File: config.mk
export PLATFORM = asap7
export DESIGN_NAME = des_ip_keysched
export DESIGN_NICKNAME = d
export VERILOG_FILES = /design/src/rtl/des_pkg.sv /design/src/rtl/des_key_rot.sv /design/src/rtl/des_ip_keysched.sv
export SDC_FILE = /design/constraint.sdc
export NUM_CORES = 1
export LEC_CHECK = 0
export ABC_AREA = 1
export BUFFER_PORTS_ARGS = -buffer_cell BUFx2_ASAP7_75t_R
export CORE_MARGIN = 2.5
export CORE_UTILIZATION = 50
export CORNER = WC
export CTS_CLUSTER_DIAMETER = 15
export DETAILED_ROUTE_END_ITERATION = 10
export PLACE_DENSITY = 0.86
export SYNTH_ARGS = -nofsm -noshare
export SYNTH_HDL_FRONTEND = slang
export SYNTH_SLANG_ARGS = --single-unit
File: constraint.sdc
# times in ps, capacitances in fF
create_clock -name clk -period 560 [get_ports clk]
set_input_delay 112 -clock clk [delete_from_list [all_inputs] [get_ports clk]]
set_output_delay 112 -clock clk [all_outputs]
set_load 1 [all_outputs]
File: src/rtl/des_pkg.sv
// Shared DES constants: permutation tables, key-rotation schedule, FSM encoding
// and bit-ordering helpers. DES bit n of an [N:1] vector lives at index N+1-n.
package des_pkg;

    localparam int DES_BLK_W  = 64;
    localparam int DES_HALF_W = 32;
    localparam int DES_CD_W   = 28;
    localparam int DES_SK_W   = 48;

    localparam logic [0:0] ST_IDLE = 1'b0;
    localparam logic [0:0] ST_RUN  = 1'b1;

    localparam int IP_TBL [64] = '{
        58, 50, 42, 34, 26, 18, 10, 2,  60, 52, 44, 36, 28, 20, 12, 4,
        62, 54, 46, 38, 30, 22, 14, 6,  64, 56, 48, 40, 32, 24, 16, 8,
        57, 49, 41, 33, 25, 17,  9, 1,  59, 51, 43, 35, 27, 19, 11, 3,
        61, 53, 45, 37, 29, 21, 13, 5,  63, 55, 47, 39, 31, 23, 15, 7
    };

    localparam int PC1_TBL [56] = '{
        57, 49, 41, 33, 25, 17,  9,  1, 58, 50, 42, 34, 26, 18,
        10,  2, 59, 51, 43, 35, 27, 19, 11,  3, 60, 52, 44, 36,
        63, 55, 47, 39, 31, 23, 15,  7, 62, 54, 46, 38, 30, 22,
        14,  6, 61, 53, 45, 37, 29, 21, 13,  5, 28, 20, 12,  4
    };

    localparam int PC2_TBL [48] = '{
        14, 17, 11, 24,  1,  5,  3, 28, 15,  6, 21, 10,
        23, 19, 12,  4, 26,  8, 16,  7, 27, 20, 13,  2,
        41, 52, 31, 37, 47, 55, 30, 40, 51, 45, 33, 48,
        44, 49, 39, 56, 34, 53, 46, 42, 50, 36, 29, 32
    };

    // Bit r set when round r rotates C/D by two places instead of one.
    localparam logic [16:1] SHIFT_TWO = 16'h7EFC;

    function automatic logic [DES_BLK_W:1] des_ip(input logic [DES_BLK_W:1] x);
        logic [DES_BLK_W:1] y;
        y = '0;
        for (int i = 0; i < 64; i++) y[DES_BLK_W - i] = x[DES_BLK_W + 1 - IP_TBL[i]];
        return y;
    endfunction

    function automatic logic [2*DES_CD_W:1] des_pc1(input logic [DES_BLK_W:1] x);
        logic [2*DES_CD_W:1] y;
        y = '0;
        for (int i = 0; i < 56; i++) y[2*DES_CD_W - i] = x[DES_BLK_W + 1 - PC1_TBL[i]];
        return y;
    endfunction

    function automatic logic [DES_SK_W:1] des_pc2(input logic [2*DES_CD_W:1] cd);
        logic [DES_SK_W:1] y;
        y = '0;
        for (int i = 0; i < 48; i++) y[DES_SK_W - i] = cd[2*DES_CD_W + 1 - PC2_TBL[i]];
        return y;
    endfunction

    function automatic logic des_shift_two(input logic [4:0] round);
        logic [31:0] tbl;
        tbl = {15'b0, SHIFT_TWO, 1'b0};
        return tbl[round];
    endfunction

endpackage

File: src/rtl/des_key_rot.sv
// Combinational C/D rotation (left or right, by one or two) with PC-2 of both
// the current and the rotated halves; shared with the round datapath.
module des_key_rot
    import des_pkg::*;
(
    input  logic [DES_CD_W:1] c_in,
    input  logic [DES_CD_W:1] d_in,
    input  logic              left,
    input  logic              two,
    output logic [DES_CD_W:1] c_out,
    output logic [DES_CD_W:1] d_out,
    output logic [DES_SK_W:1] sk_cur,
    output logic [DES_SK_W:1] sk_rot
);

    // Index 28 holds DES bit 1, so a DES left shift is a vector rotate toward the MSB.
    function automatic logic [DES_CD_W:1] rot(input logic [DES_CD_W:1] x,
                                               input logic l, input logic t);
        case ({l, t})
            2'b10:   rot = {x[27:1], x[28]};
            2'b11:   rot = {x[26:1], x[28:27]};
            2'b00:   rot = {x[1], x[28:2]};
            default: rot = {x[2:1], x[28:3]};
        endcase
    endfunction

    assign c_out  = rot(c_in, left, two);
    assign d_out  = rot(d_in, left, two);
    assign sk_cur = des_pc2({c_in, d_in});
    assign sk_rot = des_pc2({c_out, d_out});

endmodule

File: src/rtl/des_ip_keysched.sv
// DES input stage: registers IP(data) and PC-1(key) on accept, holds L0/R0 on the
// block port and streams the 16 round subkeys in encrypt or decrypt order.
module des_ip_keysched
    import des_pkg::*;
#(
    parameter bit PARITY_CHECK = 1'b1,
    parameter bit DROP_ON_ERR  = 1'b0
)
(
    input  logic                  clk,
    input  logic                  rst_n,
    input  logic                  in_valid,
    output logic                  in_ready,
    input  logic [DES_BLK_W:1]    data,
    input  logic [DES_BLK_W:1]    key,
    input  logic                  decrypt,
    output logic                  blk_valid,
    input  logic                  blk_ready,
    output logic [DES_HALF_W:1]   data_l,
    output logic [DES_HALF_W:1]   data_r,
    output logic [8:1]            parity_err,
    output logic                  sk_valid,
    input  logic                  sk_ready,
    output logic [DES_SK_W:1]     sk,
    output logic [5:1]            sk_round,
    output logic                  sk_last
);

    logic [0:0]           state, state_nx;
    logic [DES_CD_W:1]    c_q, d_q, c_rot, d_rot;
    logic [DES_SK_W:1]    sk_cur, sk_rot;
    logic [DES_BLK_W:1]   ip_nx;
    logic [2*DES_CD_W:1]  pc1_nx;
    logic [8:1]           perr_nx;
    logic [4:0]           cnt, round_idx;
    logic                 dec_q, blk_done, sk_done;
    logic                 accept, blk_hs, sk_hs, run_exit, shift_two;

    // NOTE: every always_comb output gets a default first so no path can infer a latch.
    always_comb begin
        perr_nx = '0;
        if (PARITY_CHECK) begin
            for (int b = 1; b <= 8; b++) perr_nx[b] = ~^key[8*b -: 8];
        end
    end

    assign ip_nx  = des_ip(data);
    assign pc1_nx = des_pc1(key);

    assign blk_valid = (state == ST_RUN) && !blk_done;
    assign sk_valid  = (state == ST_RUN) && !sk_done;
    assign accept    = in_valid && in_ready;
    assign blk_hs    = blk_valid && blk_ready;
    assign sk_hs     = sk_valid && sk_ready;
    assign sk_last   = sk_valid && (cnt == 5'd15);

    // Decrypt walks C16..C1 backwards, and C16 equals C0 because the shifts total 28.
    assign round_idx = dec_q ? (5'd16 - cnt) : (cnt + 5'd1);
    assign sk_round  = sk_valid ? round_idx : '0;
    assign shift_two = des_shift_two(round_idx);
    assign sk        = dec_q ? sk_cur : sk_rot;

    des_key_rot u_key_rot (
        .c_in   (c_q),
        .d_in   (d_q),
        .left   (!dec_q),
        .two    (shift_two),
        .c_out  (c_rot),
        .d_out  (d_rot),
        .sk_cur (sk_cur),
        .sk_rot (sk_rot)
    );

    assign run_exit = (state == ST_RUN) && (blk_done || blk_hs) && (sk_done || (sk_hs && sk_last));

    always_comb begin
        state_nx = state;
        if (accept)        state_nx = ST_RUN;
        else if (run_exit) state_nx = ST_IDLE;
    end

    // NOTE: sequential state uses non-blocking assignments only; datapath registers are
    // reset too so the held outputs read zero rather than stale keys after a reset.
    always_ff @(posedge clk) begin
        if (!rst_n) begin
            state      <= ST_IDLE;
            in_ready   <= 1'b0;
            data_l     <= '0;
            data_r     <= '0;
            c_q        <= '0;
            d_q        <= '0;
            dec_q      <= 1'b0;
            parity_err <= '0;
            cnt        <= '0;
            blk_done   <= 1'b0;
            sk_done    <= 1'b0;
        end else begin
            state    <= state_nx;
            in_ready <= (state_nx == ST_IDLE);
            if (accept) begin
                data_l     <= ip_nx[64:33];
                data_r     <= ip_nx[32:1];
                c_q        <= pc1_nx[56:29];
                d_q        <= pc1_nx[28:1];
                dec_q      <= decrypt;
                parity_err <= perr_nx;
                cnt        <= '0;
                blk_done   <= 1'b0;
                sk_done    <= DROP_ON_ERR && (perr_nx != '0);
            end else begin
                if (blk_hs) blk_done <= 1'b1;
                if (sk_hs) begin
                    c_q <= c_rot;
                    d_q <= d_rot;
                    cnt <= cnt + 5'd1;
                    if (sk_last) sk_done <= 1'b1;
                end
            end
        end
    end

endmodule

File: asap7_excerpts/config.mk
# Some lines of asap7/config.mk
# A value set with ?= is a default, which the design's own settings replace.
export DONT_USE_CELLS          = *x1p*_ASAP7* *xp*_ASAP7*
export DONT_USE_CELLS          += SDF* ICG*
export IO_PLACER_H             ?= M4
export IO_PLACER_V             ?= M5
export MIN_ROUTING_LAYER       ?= M2
export MIN_CLK_ROUTING_LAYER   ?= M4
export MAX_ROUTING_LAYER       ?= M7
File: asap7_excerpts/tech.lef
# Some lines of asap7/lef/asap7_tech_1x_201209.lef
LAYER M1
  TYPE ROUTING ;
  DIRECTION VERTICAL ;
  PITCH 0.036 ;
  WIDTH 0.018 ;
END M1
LAYER M2
  TYPE ROUTING ;
  DIRECTION HORIZONTAL ;
  WIDTH 0.018 ;
  PITCH 0.045 0.036 ;
END M2
LAYER M3
  TYPE ROUTING ;
  DIRECTION VERTICAL ;
  PITCH 0.036 ;
  WIDTH 0.018 ;
END M3
LAYER M4
  TYPE ROUTING ;
  DIRECTION HORIZONTAL ;
  PITCH 0.048 ;
  WIDTH 0.024 ;
END M4
LAYER M5
  TYPE ROUTING ;
  DIRECTION VERTICAL ;
  PITCH 0.048 ;
  WIDTH 0.024 ;
END M5
LAYER M6
  TYPE ROUTING ;
  DIRECTION HORIZONTAL ;
  PITCH 0.064 ;
  WIDTH 0.032 ;
END M6
LAYER M7
  TYPE ROUTING ;
  DIRECTION VERTICAL ;
  PITCH 0.064 ;
  WIDTH 0.032 ;
  TYPE ROUTING ;
  DIRECTION VERTICAL ;
END M7
# Some lines of asap7/lef/asap7sc7p5t_28_R_1x_220121a.lef
SITE asap7sc7p5t
  CLASS CORE ;
  SIZE 0.054 BY 0.270 ;
END asap7sc7p5t
File: asap7_excerpts/setRC.tcl
# Some lines of asap7/setRC.tcl
# kohm/um and fF/um, for estimates until the routed wires are extracted.
set_layer_rc -layer M2 -resistance 4.62311E-02 -capacitance 1.84542E-01
set_layer_rc -layer M3 -resistance 3.63251E-02 -capacitance 1.53955E-01
set_layer_rc -layer M4 -resistance 2.03083E-02 -capacitance 1.89434E-01
set_layer_rc -layer M5 -resistance 1.93005E-02 -capacitance 1.71593E-01
set_layer_rc -layer M6 -resistance 1.18619E-02 -capacitance 1.76146E-01
set_layer_rc -layer M7 -resistance 1.25311E-02 -capacitance 1.47030E-01
set_wire_rc -signal -resistance 3.23151E-02 -capacitance 1.73323E-01
set_wire_rc -clock -resistance 5.13971E-02 -capacitance 1.44549E-01
File: asap7_excerpts/cells.lib
/* Excerpt of the cell library that the flow read, with its values unchanged. Cells: for some kinds
   of gate, the type with the most total area after synthesis (run 1). It also covers part of the
   worst setup path after synthesis (run 1). Some of that path's arcs have their delay table, with
   only the index points near the path's slews and loads. Where several tables fit an arc's edges,
   the slowest sets its delay; tables that set no delay on this path are left out. All files have
   the units and conditions of the first. Other cells, attributes and tables are omitted. */
/* asap7/lib/NLDM/asap7sc7p5t_AO_RVT_SS_nldm_211120.lib.gz */
library (asap7sc7p5t_AO_RVT_SS_nldm_211120) {
  delay_model : table_lookup;
  capacitive_load_unit (1,ff);
  leakage_power_unit : "1pW";
  time_unit : "1ps";
  voltage_unit : "1V";
  nom_temperature : 100;
  nom_voltage : 0.63;
  operating_conditions (PVT_0P63V_100C) {
    process : 1;
    temperature : 100;
    voltage : 0.63;
  }
  lu_table_template (delay_template_7x7_x1) {
    variable_1 : input_net_transition;
    variable_2 : total_output_net_capacitance;
  }
  cell (AO21x2_ASAP7_75t_R) {
    area : 0.10206;
    pin (Y) {
      direction : output;
      function : "(A1 * A2) + (B)";
      timing () {
        related_pin : "B";
        timing_sense : positive_unate;
        timing_type : combinational;
        when : "(!A1 * A2)";
        cell_fall (delay_template_7x7_x1) {
          index_1 ("20, 40, 80");
          index_2 ("1.44, 2.88");
          values ( \
            "42.0918, 47.4237", \
            "47.041, 52.3515", \
            "55.139, 60.6641" \
          );
        }
      }
    }
    pin (A1) {
      direction : input;
      capacitance : 0.514953;
      rise_capacitance : 0.514953;
      fall_capacitance : 0.508024;
    }
    pin (A2) {
      direction : input;
      capacitance : 0.529686;
      rise_capacitance : 0.529686;
      fall_capacitance : 0.529582;
    }
    pin (B) {
      direction : input;
      capacitance : 0.530288;
      rise_capacitance : 0.526534;
      fall_capacitance : 0.530288;
    }
  }
  cell (AOI21x1_ASAP7_75t_R) {
    area : 0.11664;
    leakage_power () {
      value : 1808.77;
    }
    pin (Y) {
      direction : output;
      function : "(!A1 * !B) + (!A2 * !B)";
    }
    pin (A1) {
      direction : input;
      capacitance : 1.02945;
      rise_capacitance : 1.02081;
      fall_capacitance : 1.02945;
    }
    pin (A2) {
      direction : input;
      capacitance : 0.885352;
      rise_capacitance : 0.885352;
      fall_capacitance : 0.883103;
    }
    pin (B) {
      direction : input;
      capacitance : 1.06635;
      rise_capacitance : 1.06635;
      fall_capacitance : 1.06424;
    }
  }
}
/* asap7/lib/NLDM/asap7sc7p5t_INVBUF_RVT_SS_nldm_220122.lib.gz */
library (asap7sc7p5t_INVBUF_RVT_SS_nldm_211120) {
  lu_table_template (delay_template_7x7_x1) {
    variable_1 : input_net_transition;
    variable_2 : total_output_net_capacitance;
  }
  cell (BUFx6f_ASAP7_75t_R) {
    area : 0.1458;
    pin (Y) {
      direction : output;
      function : "A";
      timing () {
        related_pin : "A";
        timing_sense : positive_unate;
        timing_type : combinational;
        cell_fall (delay_template_7x7_x1) {
          index_1 ("10, 20, 40");
          index_2 ("5.76, 11.52");
          values ( \
            "28.6431, 34.2268", \
            "32.1925, 37.8381", \
            "39.0962, 44.7122" \
          );
        }
      }
    }
    pin (A) {
      direction : input;
      capacitance : 1.11924;
      rise_capacitance : 1.11924;
      fall_capacitance : 1.11802;
    }
  }
}
/* asap7/lib/NLDM/asap7sc7p5t_OA_RVT_SS_nldm_211120.lib.gz */
library (asap7sc7p5t_OA_RVT_SS_nldm_211120) {
  lu_table_template (delay_template_7x7_x1) {
    variable_1 : input_net_transition;
    variable_2 : total_output_net_capacitance;
  }
  cell (OA21x2_ASAP7_75t_R) {
    area : 0.10206;
    leakage_power () {
      value : 2495.68;
    }
    pin (Y) {
      direction : output;
      function : "(A1 * B) + (A2 * B)";
    }
    pin (A1) {
      direction : input;
      capacitance : 0.513005;
      rise_capacitance : 0.508331;
      fall_capacitance : 0.513005;
    }
    pin (A2) {
      direction : input;
      capacitance : 0.542924;
      rise_capacitance : 0.542924;
      fall_capacitance : 0.542145;
    }
    pin (B) {
      direction : input;
      capacitance : 0.531608;
      rise_capacitance : 0.531608;
      fall_capacitance : 0.525547;
    }
  }
  cell (OAI22x1_ASAP7_75t_R) {
    area : 0.1458;
    pin (Y) {
      direction : output;
      function : "(!A1 * !A2) + (!B1 * !B2)";
      timing () {
        related_pin : "B1";
        timing_sense : negative_unate;
        timing_type : combinational;
        when : "(A1 * !A2 * !B2)";
        cell_fall (delay_template_7x7_x1) {
          index_1 ("40, 80");
          index_2 ("1.44, 2.88");
          values ( \
            "25.4473, 32.1983", \
            "32.8856, 40.9587" \
          );
        }
      }
    }
    pin (A1) {
      direction : input;
      capacitance : 0.986373;
      rise_capacitance : 0.978498;
      fall_capacitance : 0.986373;
    }
    pin (A2) {
      direction : input;
      capacitance : 1.12479;
      rise_capacitance : 1.12479;
      fall_capacitance : 1.12278;
    }
    pin (B1) {
      direction : input;
      capacitance : 0.900174;
      rise_capacitance : 0.900174;
      fall_capacitance : 0.897666;
    }
    pin (B2) {
      direction : input;
      capacitance : 1.03847;
      rise_capacitance : 1.03847;
      fall_capacitance : 1.02743;
    }
  }
}
/* asap7/lib/NLDM/asap7sc7p5t_SEQ_RVT_SS_nldm_220123.lib */
library (asap7sc7p5t_SEQ_RVT_SS_nldm_220123) {
  lu_table_template (delay_template_7x7) {
    variable_1 : input_net_transition;
    variable_2 : total_output_net_capacitance;
  }
  cell (DFFHQNx1_ASAP7_75t_R) {
    area : 0.2916;
    leakage_power () {
      value : 3148.24;
    }
    pin (QN) {
      direction : output;
      function : "IQN";
      timing () {
        related_pin : "CLK";
        timing_sense : non_unate;
        timing_type : rising_edge;
        cell_fall (delay_template_7x7) {
          index_1 ("5, 10");
          index_2 ("0.72, 1.44");
          values ( \
            "68.9433, 77.2515", \
            "70.7562, 79.0601" \
          );
        }
      }
    }
    pin (CLK) {
      direction : input;
      capacitance : 0.446638;
      rise_capacitance : 0.446567;
      fall_capacitance : 0.446638;
    }
    pin (D) {
      direction : input;
      capacitance : 0.524726;
      rise_capacitance : 0.524726;
      fall_capacitance : 0.518657;
    }
    ff (IQN,IQNN) {
      clocked_on : "CLK";
      next_state : "!D";
    }
  }
}
/* asap7/lib/NLDM/asap7sc7p5t_SIMPLE_RVT_SS_nldm_211120.lib.gz */
library (asap7sc7p5t_SIMPLE_RVT_SS_nldm_211120) {
  lu_table_template (delay_template_7x7_x1) {
    variable_1 : input_net_transition;
    variable_2 : total_output_net_capacitance;
  }
  cell (NAND2x2_ASAP7_75t_R) {
    area : 0.1458;
    pin (Y) {
      direction : output;
      function : "(!A) + (!B)";
      timing () {
        related_pin : "A";
        timing_sense : negative_unate;
        timing_type : combinational;
        cell_rise (delay_template_7x7_x1) {
          index_1 ("10, 20, 40");
          index_2 ("1.44, 2.88, 5.76, 11.52");
          values ( \
            "16.5753, 21.4107, 30.8339, 49.3791", \
            "20.1572, 24.9434, 34.3372, 53.0471", \
            "26.9107, 32.4294, 42.0363, 60.6491" \
          );
        }
      }
    }
    pin (A) {
      direction : input;
      capacitance : 1.79122;
      rise_capacitance : 1.79122;
      fall_capacitance : 1.73033;
    }
    pin (B) {
      direction : input;
      capacitance : 1.91095;
      rise_capacitance : 1.91095;
      fall_capacitance : 1.90864;
    }
  }
  cell (NOR2x1_ASAP7_75t_R) {
    area : 0.08748;
    pin (Y) {
      direction : output;
      function : "(!A * !B)";
      timing () {
        related_pin : "B";
        timing_sense : negative_unate;
        timing_type : combinational;
        cell_fall (delay_template_7x7_x1) {
          index_1 ("20, 40, 80");
          index_2 ("0.72, 1.44");
          values ( \
            "15.4593, 19.281", \
            "20.5977, 25.8017", \
            "27.8939, 35.2207" \
          );
        }
      }
    }
    pin (A) {
      direction : input;
      capacitance : 0.940205;
      rise_capacitance : 0.913092;
      fall_capacitance : 0.940205;
    }
    pin (B) {
      direction : input;
      capacitance : 0.955654;
      rise_capacitance : 0.955654;
      fall_capacitance : 0.953931;
    }
  }
  cell (XOR2x2_ASAP7_75t_R) {
    area : 0.16038;
    leakage_power () {
      value : 3291.53;
    }
    pin (Y) {
      direction : output;
      function : "(A * !B) + (!A * B)";
    }
    pin (A) {
      direction : input;
      capacitance : 0.847255;
      rise_capacitance : 0.783507;
      fall_capacitance : 0.847255;
    }
    pin (B) {
      direction : input;
      capacitance : 0.901156;
      rise_capacitance : 0.901156;
      fall_capacitance : 0.893152;
    }
  }
}
======== After elaboration in Yosys (flattened, before gate mapping) ========
Memory sizes are Yosys's and may differ from the RTL's.
Cells that the tools add are included.
word-level totals
  register bits after elaboration ......... 138
  memory bits (read-only) ................. 32
  word-level logic and storage cells ...... 58
  memories kept ........................... 1
operators by class
  add/subtract/negate cells ............... 2
  order comparisons ....................... 1
  eq/ne operators ......................... 3
  muxes and demuxes ....................... 12
  bitwise logic cells ..................... 2
  reduce and logical (&&, ||, !) cells .... 26
memories
  memory            words  width  read ports  clocked after memory_dff  wr ports  RTL line       text
  (name not given)  32     1      1           0                         0         des_pkg.sv:61  return tbl[round];
operators with widths
  operator             number
  $pmux 28 s3          2
  $mux 28              4
  $reduce_xnor 8->1    8
  $mux 48              1
  $mux 5               2
  $logic_and 1x1->1    9
  $lt 5x6->1 const B   1
  $add 5x1->5 const B  1
  $eq 5x4->1 const B   1
  $sub 5x5->5 const A  1
  $eq 2x2->1 const B   2
  $logic_not 1->1      3
  $mux 1               3
  $logic_not 2->1      1
  $logic_or 1x1->1     2
  $not 1->1            2
  $reduce_and 2->1     1
  $reduce_bool 2->1    1
  $reduce_or 2->1      1

======== Depth between registers and ports, before layout ========
Gate-level depths: netlist (run 1).
  word-level depth ........................ 9
  mapped depth ............................ 14

======== By module ========
From an unflattened synthesis (run 1), not the netlist that was laid out.
second synthesis, totals
  cells, all modules ...................... 1,528
  area total of the unflattened synthesis .. 182.323 um^2
modules (own cells, without submodules)
  module           times used  cells each  area an instance (um^2)  seq. area each (um^2)
  des_ip_keysched  1           932         112.908                  40.241
  des_key_rot      1           596         69.415                   0.000

======== Least setup slack after synthesis (run 1) ========
OpenSTA, ideal clock, no wires.
  path kind ............................... reg-to-output
  start ................................... register cnt[0]
  end ..................................... output sk[41] (netlist bit)
  arrival time ............................ 481.6 ps
  setup slack ............................. -33.6 ps
  cell stages (with the launch flop) ...... 13
  buffers on the path ..................... 3
  cell sequence ........................... DFFHQNx1 BUFx6f NAND2x2 NOR2x1 NOR2x1 NOR2x1 OAI21x1 AOI21x1 NAND2x1 BUFx3 BUFx3 OAI22x1 AO21x2
on the way
  cells in the longest elaborated chain, start to end .. 7
ends and longest elaborated chain
  what                                                  RTL line                text
  start: declaration                                    des_ip_keysched.sv:35   logic [4:0] cnt, round_idx;
  start signal: assignment                              des_ip_keysched.sv:115  cnt <= cnt + 5'd1;
  $add 5x1->5 / $sub 5x5->5 (equally long branches)     des_ip_keysched.sv:58   assign round_idx = dec_q ? (5'd16 - cnt) : (cnt + 5'd1);
  $mux 5 (*)                                            des_ip_keysched.sv:58
  $mem_v2 32x1 (*)                                      --
  $mux 1 (implied by the code) (*)                      des_pkg.sv:61
  $eq 2x2->1 / $logic_not 2->1 (equally long branches)  des_key_rot.sv:19       case ({l, t})
  $pmux 28 s3 (*)                                       des_key_rot.sv:19
  $mux 48 (*)                                           des_ip_keysched.sv:61   assign sk = dec_q ? sk_cur : sk_rot;
  end: declaration                                      des_ip_keysched.sv:24   output logic [DES_SK_W:1] sk,
Mark *: on every way between the ends. The rest lies on a longest branch, timed or not. The select of a mux whose other input is x is not followed.

======== Worst setup path after layout (run 1) ========
  start ................................... register cnt[1]
  end ..................................... output sk[31] (netlist bit)
The elaborated chain is that of the path after synthesis.

======== Use of the excerpt's cells after synthesis (run 1) ========
cells by type
  library cell      number  area of all instances (um^2)
  DFFHQNx1          138     40.241
  OA21x2            200     20.412
  XOR2x2            50      8.019
  AOI21x1           67      7.815
  OAI22x1           39      5.686
  NOR2x1            37      3.237
  AO21x2            28      2.858
  BUFx6f            5       0.729
  NAND2x2           5       0.729
  other types (20)  498     43.186
  all cells         1,067   132.911

======== Cell delays on the worst setup path before layout (run 1) ========
OpenSTA, ideal clock, no wires.
launch
  path kind ............................... reg-to-output
  launch clock arrival .................... 0.0 ps
arc by arc
  library cell  timing arc  edge in and out  input transition (ps)  load capacitance (fF)  cell delay (ps)
  DFFHQNx1      CLK to QN   rise to fall     0.0                    1.12                   71.7
  BUFx6f        A to Y      fall to fall     35.8                   8.78                   40.6
  NAND2x2       A to Y      fall to rise     22.3                   4.28                   30.4
  NOR2x1        B to Y      rise to fall     41.9                   0.95                   22.7
  NOR2x1        B to Y      fall to rise     21.7                   0.91                   18.2
  NOR2x1        A to Y      rise to fall     22.7                   1.56                   22.7
  OAI21x1       A1 to Y     fall to rise     29.0                   3.69                   41.4
  AOI21x1       A1 to Y     rise to fall     64.9                   1.51                   31.0
  NAND2x1       B to Y      fall to rise     34.2                   1.76                   29.5
  BUFx3         A to Y      rise to rise     38.0                   8.06                   48.6
  BUFx3         A to Y      rise to rise     44.3                   9.00                   52.5
  OAI22x1       B1 to Y     rise to fall     48.8                   1.55                   27.6
  AO21x2        B to Y      fall to fall     36.6                   1.00                   44.6
end of the path
  arrival time ............................ 481.6 ps
  required time ........................... 448.0 ps
  setup slack ............................. -33.6 ps

==> flow_summary.ini, run 1 <==
[timing]
setup_viol = 105
period_minus_slack_ps = 758
fin_skew_ps = 8.85
fin_hold_ws_ps = 20.1
finalMaxSlewViolations = 0
fin_crit_sh_pct = 135
fmax_ghz = 1.32
hold_violations = 0
slew_headroom_pct = 15.8
setup_ws_ps = -198
rsz0062_at_grt = yes
worst_slew_pin_slew_ps = 270

[critical_path]
cp.arrival_ps = 646
crit_type = register to primary output
endpoint = sk[31]
r2r-start = cnt[1]
start_kind = register
worst-path-max-fanout = 19
ff2ff_path_depth = 16
cp-startpoint = cnt[1]
r2r_slack_ps = -72
required_ps = 448
reg2reg_to = d_q[25]
worstSetupEndpointType = primary output

[layout]
num_antenna_cells = 0
drive_above_1_share_pct = 53.0
area_delta_synth_final_pct = 28.4
final_nets = 1547
final_cell_mix = BUFx2, OA21x2, INVx1
layout_commonest_cell = BUFx2
stdcell_count = 1544

[yosys]
synthXorXnorAreaFrac_pct = 7.00
synth_comb_area_leader = compound AO/OA/AOI/OAI gates
syn_area_per_cell_um2 = 0.125
netlist_instances = 1067
synth_simple_gate_area_share_pct = 7.25
synth.cell_area_um2 = 133
synth_compound_area_share_pct = 44.7
ys_seq_area_share_pct = 30.3
syn-num-nets = 1201
ys_warn_count = 1
synth_cell_types = 29
synth_flop_cell = DFFHQNx1
ys_seq_elements = 138
synth_fa_ha_area_share_pct = 0
ys_async_sr_fraction_pct = 0

[clocking]
cts_sinks = 138
ctsHtreeMaxLevel = 4
clk_latency_ps = 126
clk_pin_slew_ps = 27
cts_tree = built
cts_buffers = 17
clk_path_buf_depth = 2
clockRootBuffer = BUFx4

[global_routing]
grt.overflow.total = 0
grt_max_degree = 84
grt_pass1_vias = 10417
track_usage_pct = 10.4
grt_pass1_wl_um = 6000

[power_and_ir_drop]
vdd_ir_drop_max_uv = 3120
p_leak_nw = 2540
total_power_mw = 0.778
p_per_area_mw_per_mm2 = 4560

[routing]
ant_nets = 0
wire_per_inst_um = 2.71
viasPerCell = 7.58
drcViolationCount = 0
drt_iter0_drc = 284
drtPass1Iterations = 4
vias = 11710
routed_wirelength_um = 4180

[outcome]
failed_checks = setup timing
status = finished with violations

[placed_design]
place_ws_ps = -79.4
place_inst = 1472
place_congestion = 0.586
portBuffers = 262
dp_hpwl_um = 3080

[die]
die_w_um = 21.3
die_h_um = 21.3
pin_count = 263
die_area_um2 = 454
coreArea_um2 = 259
initial_utilization_pct = 51.3
fp-row-count = 59

[worst_hold_path]
hp-class = input pin to register

[flow_run]
max-cap-violations = 0
[Yosys cell counts (13+ instances only)]
library cell	n	area share, %
DFFHQNx1	138	30
INVx1	146	4.8
BUFx3	13	0.86
OA21x2	200	15
XOR2x2	50	6.0
AO21x1	75	4.9
AOI21x1	67	5.9
BUFx2	63	3.5
AO21x2	28	2.2
AOI22x1	53	5.8
OAI22x1	39	4.3
NOR2x1	37	2.4
NAND2x1	41	2.7
OAI21x1	63	5.5
[how the worst min path moves through the flow]
| stage | start | depth (start not counted) | endpoint | slack, ps |
|---|---|---|---|---|
| floorplan | cnt[1] | 2 | cnt[1] | 102 |
| global placement | sk_done | 2 | sk_done | 108 |
| detailed placement | sk_done | 2 | sk_done | 110 |
| CTS | data[41] | 2 | data_l[3] | 17 |
| global route | data[59] | 2 | data_l[9] | 12 |
| finish | data[41] | 2 | data_l[3] | 20 |
[through the flow]
step	setup TNS, ps	instance area, um^2	util [%]
after floorplan	-763	133	-
after global placement	-3151	158	60.9
after detailed placement	-4246	158	60.9
after CTS	-8881	168	64.9
after global routing	-13766	171	65.9
final	-12101	171	65.9
[routing by layer]
layer,wire length [um],part of all wire [%],track usage [%]
M2,1370,33,22.3
M5,217,5.2,3.36
M3,1850,44,19.2
M4,742,18,6.18
M7,6,0.14,0.160
M6,0,0,0
[flip-flops by register name, summed over array words and instances (netlist names), 5 cells and up]
register / flops
data_l: 32
cnt: 5
d_q: 28
c_q: 28
data_r: 32
parity_err: 8
[logic make-up (layout without fill, tap and decap cells)]
family | Yosys count | in the layout
AO/OA/AOI/OAI | 532 | 532
XOR/XNOR | 58 | 58
buffers and inverters | 237 | 596
flip-flops | 138 | 138
AND/OR/NAND/NOR | 102 | 102
[worst max-delay path: stages, from the launching register on]
cell and delay [ps]:
DFFHQNx1 90, BUFx6f 40, NOR2x2 27, NAND2x1 24
OAI21x1 27, NAND3x1 21, NAND2x1 40, AOI21x1 35
NAND2x2 37, BUFx10 60, OAI22x1 29, AO21x2 42
BUFx2 33
[layout make-up]
cell class                      count  area, um^2
Clock buffer                       19        4.24
Clock inverter                     13        3.15
Fill cell                        1152        88.2
Inverter                          151        6.82
Multi-Input combinational cell    692        78.4
Sequential cell                   138        40.3
Tap cell                          118        3.44
Timing Repair Buffer              413        34.4
[power breakdown]
group	internal, mW	switching (mW)	leakage, nW
logic	0.125	0.122	2060
clock network	0.142	0.117	119
registers	0.258	0.0116	367
[repair_timing]
item	4_1_cts	5_1_grt
cloned	3	3
endpoints found under the setup margin	105	107
pin swaps	11	12
hold buffers	0	0
setup buffers	18	22
gates resized for setup	56	33
No activity file was read; power rests on OpenSTA's default activity.
==> run 2: changes to the inputs <==
--- a/config.mk
+++ b/config.mk
@@ -5,14 +5,15 @@
 export SDC_FILE = /design/constraint.sdc
 export NUM_CORES = 1
 export LEC_CHECK = 0
-export ABC_AREA = 1
 export BUFFER_PORTS_ARGS = -buffer_cell BUFx2_ASAP7_75t_R
 export CORE_MARGIN = 2.5
 export CORE_UTILIZATION = 50
 export CORNER = WC
 export CTS_CLUSTER_DIAMETER = 15
 export DETAILED_ROUTE_END_ITERATION = 10
-export PLACE_DENSITY = 0.86
+export PLACE_DENSITY = 0.85
 export SYNTH_ARGS = -nofsm -noshare
 export SYNTH_HDL_FRONTEND = slang
+export SYNTH_HIERARCHICAL = 1
+export SYNTH_MINIMUM_KEEP_SIZE = 0
 export SYNTH_SLANG_ARGS = --single-unit
==> run 2 against run 1 <==
Effect of this change:
- the flow still finishes with violations (setup timing)
- via count grew 2.4%
- global-route usage shrank 1.1 points
- maximum frequency grew 2.3%
- first-iteration DRC count rose by 15%
- cell count rose by 0.58%
==> flow_summary.ini, run 2 <==
[die]
initial_utilization_pct = 51.5
coreArea_um2 = 305
fp-row-count = 64
die_w_um = 22.7
die_area_um2 = 516
die_h_um = 22.7
pin_count = 263

[power_and_ir_drop]
p_sw_share_pct = 29.5
switchingPower_mw = 0.259
power_frac_clock_pct = 29.3
p_comb_share_pct = 39.5
seqPwrFrac_pct = 31.3
p_int_mw = 0.618
vdd_ir_drop_max_uv = 1910
p_leak_nw = 2330
p_per_area_mw_per_mm2 = 5370

[flow_run]
max-cap-violations = 0

[placed_design]
dp_hpwl_um = 3010
portBuffers = 262
place_congestion = 0.564

[timing]
worst_slew_pin_slew_ps = 265
hold_violations = 0
finalMaxSlewViolations = 0
slew_headroom_pct = 17.1
fin_skew_ps = 8.74
tns_ps = -8427
fin_crit_sh_pct = 132
setup_ws_ps = -181
period_minus_slack_ps = 741
fmax_ghz = 1.35
rsz0062_at_grt = yes
setup_viol = 50

[layout]
area_delta_synth_final_pct = 4.19
num_antenna_cells = 0
drive_above_1_share_pct = 60.4
fillers = 1584
layout_commonest_cell = BUFx2
final_nets = 1546
fin_util_pct = 53.7
final_cell_mix = BUFx2, AO21x1, OA211x2
reg_top3 = data_l x32, data_r x32

[global_routing]
grt_pass1_vias = 10794
grt.overflow.total = 0
track_usage_pct = 9.28
grt_pass1_wl_um = 6020
grt_max_degree = 74

[clocking]
ctsHtreeMaxLevel = 4
ctsHoldBuffers = 0
cts_sinks = 138
clk_pin_slew_ps = 25
clockRootBuffer = BUFx4
clk_latency_ps = 126
cts_tree = built
clk_path_buf_depth = 2
cts_buffers = 17

[routing]
ant_nets = 0
wire_per_inst_um = 2.65
drt_iter0_drc = 327
drcViolationCount = 0
vias = 11986
routed_wirelength_um = 4110
viasPerCell = 7.72
drtPass1Iterations = 4

[yosys]
yosysMostFrequentCell = BUFx2
yosys-top-cells-area = DFFHQNx1, OA211x2, BUFx2, AO21x1, OR2x2
ys_warn_count = 33
synth.top_cell.area_share_pct = 25.6
synth_flop_cell = DFFHQNx1
synth_area_leader_cell = DFFHQNx1
synth.cell_area_um2 = 157
ys_seq_area_share_pct = 25.6
synthTopCellsByCount = BUFx2, AO21x1, OA211x2, INVx1, DFFHQNx1
syn-num-nets = 1544
ys_seq_elements = 138
syn_area_per_cell_um2 = 0.111
netlist_instances = 1410
synth_cell_types = 30
ys_async_sr_fraction_pct = 0

[worst_hold_path]
hp-class = input pin to register

[critical_path]
required_ps = 448
cp.arrival_ps = 629
worst-path-max-fanout = 28
start_kind = register
crit_type = register to primary output
worstSetupEndpointType = primary output

[outcome]
failed_checks = setup timing
status = finished with violations
[run 2: cell types whose count changed in the layout (fill, tap and decap cells not counted), moves of 50 or more]
cell	delta
BUFx2	-78
XNOR2x2	+50
AO21x1	+121
OR2x2	+113
OA21x2	-143
AOI21x1	-65
AND3x1	+68
AOI22x1	-53
OA211x2	+175
OAI21x1	-59
[run 2: power groups by stage]
stage | logic (mW) | clock network [mW] | registers (mW)
final | 0.347 | 0.257 | 0.275
after global routing | 0.363 | 0.268 | 0.276
after CTS | 0.345 | 0.260 | 0.275
after detailed placement | 0.339 | 0 | 0.283
after global placement | 0.337 | 0 | 0.283
after floorplan | 0.325 | 0 | 0.282
[run 2: final timing paths]
path	slack (ps)	startpoint	endpoint	depth (start not counted)
setup / recovery	-181	dec_q	sk[2]	11
hold / removal	32	blk_ready	state	3
setup reg to reg	34	dec_q	d_q[27]	11
hold reg to reg	114	parity_err[6]	parity_err[6]	3
[run 2: through the flow]
step | hold slack (ps) | cells | cell area (um^2) | setup WS [ps] | power (mW)
final | 32.3 | 1553 | 164 | -181 | 0.879
after global routing | 25.3 | 1553 | 164 | -197 | 0.906
after CTS | 28.5 | 1552 | 163 | -181 | 0.879
after detailed placement | 114 | 1520 | 156 | -45.0 | 0.622
after global placement | 114 | 1520 | 156 | -43.5 | 0.620
after floorplan | 116 | 1410 | 158 | -112 | 0.608
[run 2: logic make-up after synthesis]
kind of cell / share of synthesized area [%]
buffers and inverters: 22.6
flip-flops: 25.6
adder cells (fa/ha/maj): 0.167
XOR/XNOR: 6.44
AND/OR/NAND/NOR: 14.2
AO/OA/AOI/OAI: 31.0
[run 2: what timing repair did]
item / CTS / global route
pin swaps: 0 / 2
setup endpoints to repair: 50 / 51
gates resized for setup: 31 / 25
setup buffers: 0 / 1
[run 2: layout make-up]
type	count	area, um^2	area share (%)
multi-input cells	797	81.4	49.8
clock inverters	10	1.94	1.18
well taps	128	3.73	2.28
flip-flops and latches	138	40.3	24.6
inverters	142	6.34	3.87
repair buffers	316	25.3	15.4
clock buffers	22	4.72	2.89
[run 2: layer usage]
| metal | routed length (um) | global-route usage [%] |
|---|---|---|
| M2 | 1340 | 18.6 |
| M3 | 1880 | 18.0 |
| M4 | 534 | 4.05 |
| M5 | 353 | 4.87 |
| M6 | 0 | 0 |
| M7 | 0 | 0 |
[run 2: worst max-delay path: stages, from the launching register on]
cell	delay, ps
DFFHQNx3	110
MAJx2	51
AND3x1	26
INVx1	11
OA211x2	56
BUFx3	36
INVx2	13
BUFx6f	38
AO21x2	51
AND2x2	30
AO21x1	38
BUFx3	32
==> run 3: changes to the inputs <==
--- a/config.mk
+++ b/config.mk
@@ -12,6 +12,7 @@
 export CTS_CLUSTER_DIAMETER = 15
 export DETAILED_ROUTE_END_ITERATION = 10
 export PLACE_DENSITY = 0.85
+export SKIP_CTS_REPAIR_TIMING = 1
 export SYNTH_ARGS = -nofsm -noshare
 export SYNTH_HDL_FRONTEND = slang
 export SYNTH_HIERARCHICAL = 1
==> run 3 against run 2 <==
Effect of this change:
- the flow still finishes with violations (setup timing)
- clock-buffer cell count is the same
- hold slack better by 0.39 ps
- sequential power hardly changed
- flip-flop and latch count unchanged
==> flow_summary.ini, run 3 (same netlist as run 2, synthesis figures left out) <==
[layout]
fillers = 1579
drive_above_1_share_pct = 60.3
seq_area_um2 = 40.3
final_area_um2 = 164
area_delta_synth_final_pct = 4.12
multi_input_area_um2 = 81.4
final_nets = 1545
final_cell_mix = BUFx2, AO21x1, OA211x2
reg_top3 = data_l x32, data_r x32
num_antenna_cells = 0
layout_commonest_cell = BUFx2
stdcell_count = 1552

[timing]
finalMaxSlewViolations = 0
fin_skew_ps = 8.81
slew_headroom_pct = 16.2
setup_viol = 50
period_minus_slack_ps = 735
rsz0062_at_grt = yes
hold_violations = 0
fin_crit_sh_pct = 131
fmax_ghz = 1.36
setup_ws_ps = -175
worst_slew_pin_slew_ps = 268

[die]
coreArea_um2 = 305
pin_count = 263
initial_utilization_pct = 51.5
die_area_um2 = 516
die_h_um = 22.7
die_w_um = 22.7
fp-row-count = 64

[placed_design]
portBuffers = 262
place_inst = 1520
place_area_um2 = 156
place_congestion = 0.564
dp_hpwl_um = 3010

[critical_path]
ff2ff_path_depth = 10
required_ps = 448
critical_path_buf_inv_count = 3
r2r_slack_ps = 40
reg2reg_to = c_q[26]
cp.arrival_ps = 623
r2r-start = dec_q
crit_path_frequent_cell = OA211x2
crit_path_top_delay_cell = DFFHQNx3
worstPathCellList = MAJx2, AND3x1, INVx1, OA211x2, BUFx12f, OA211x2, AO21x2, AND2x2, AO21x1, BUFx3
crit_family = compound AO/OA/AOI/OAI gates
worst-path-max-fanout = 28
critPathMaxStageDelay_ps = 94
worstSetupEndpointType = primary output
crit_type = register to primary output
start_kind = register

[routing]
routed_wirelength_um = 4110
wire_per_inst_um = 2.65
drtPass1Iterations = 4
vias = 11908
m3WireLength_um = 1880
drt_iter0_drc = 277
drcViolationCount = 0
highest_layer = M5
ant_nets = 0
viasPerCell = 7.67
m4_length_um = 535
drt-m2-wl_um = 1340

[worst_hold_path]
min_to = state
hp-class = input pin to register
worstHoldStart = blk_ready
holdPathStages = 3

[global_routing]
track_usage_pct = 9.28
grt_pass1_vias = 10787
grt_max_degree = 74
grt.overflow.total = 0
grt_pass1_wl_um = 6020

[power_and_ir_drop]
p_per_area_mw_per_mm2 = 5380
vdd_ir_drop_max_uv = 1910
total_power_mw = 0.880
p_leak_nw = 2320

[clocking]
clk_latency_ps = 126
clk_path_buf_depth = 2
clk_pin_slew_ps = 25
ctsHtreeMaxLevel = 4
cts_tree = built
cts_sinks = 138
cts_buffers = 17
clockRootBuffer = BUFx4

[outcome]
failed_checks = setup timing
status = finished with violations

[flow_run]
max-cap-violations = 0
run 3: stage by stage:
step	hold slack (ps)	utilization, %	setup WS [ps]	TNS (ps)
final	32.7	53.6	-175	-8297
after detailed placement	114	51.1	-45.0	-1845
after global routing	25.3	53.6	-197	-9370
after global placement	114	51.1	-43.5	-1883
after floorplan	116	-	-112	-6194
after CTS	28.5	53.3	-183	-8642
run 3: routing by layer:
| metal | up-vias | track usage (%) |
|---|---|---|
| M7 | - | 0 |
| M6 | 0 | 0 |
| M5 | 0 | 4.86 |
| M4 | 204 | 4.08 |
| M3 | 994 | 17.9 |
| M2 | 6187 | 18.6 |
| M1 | 4523 | - |
run 3: how the worst max path moves through the flow:
stage	cells after the start	startpoint	endpoint
finish	10	dec_q	sk[21]
CTS	8	dec_q	sk[44]
floorplan	13	dec_q	sk[1]
global route	10	cnt[0]	sk[25]
detailed placement	8	dec_q	sk[44]
global placement	10	dec_q	sk[25]
run 3: layout make-up:
class                           count  share of cell area [%]
Clock inverter                     10                    1.19
Timing Repair Buffer              315                    15.4
Multi-Input combinational cell    797                    49.8
Inverter                          142                    3.88
Sequential cell                   138                    24.6
Tap cell                          128                    2.28
Clock buffer                       22                    2.89
run 3: tightest hold or removal path, delay by kind of cell:
family | cells | cell delay (ps)
buffers and inverters | 1 | 20
AOI/OAI and AO/OA | 2 | 45
run 3: power by group:
group          leakage (nW)  switching [mW]  internal, mW  total (mW)
Combinational          1830           0.145         0.200       0.347
Sequential              373         0.00650         0.268       0.275
Clock                   118           0.108         0.149       0.257
Total                  2320           0.259         0.618       0.880
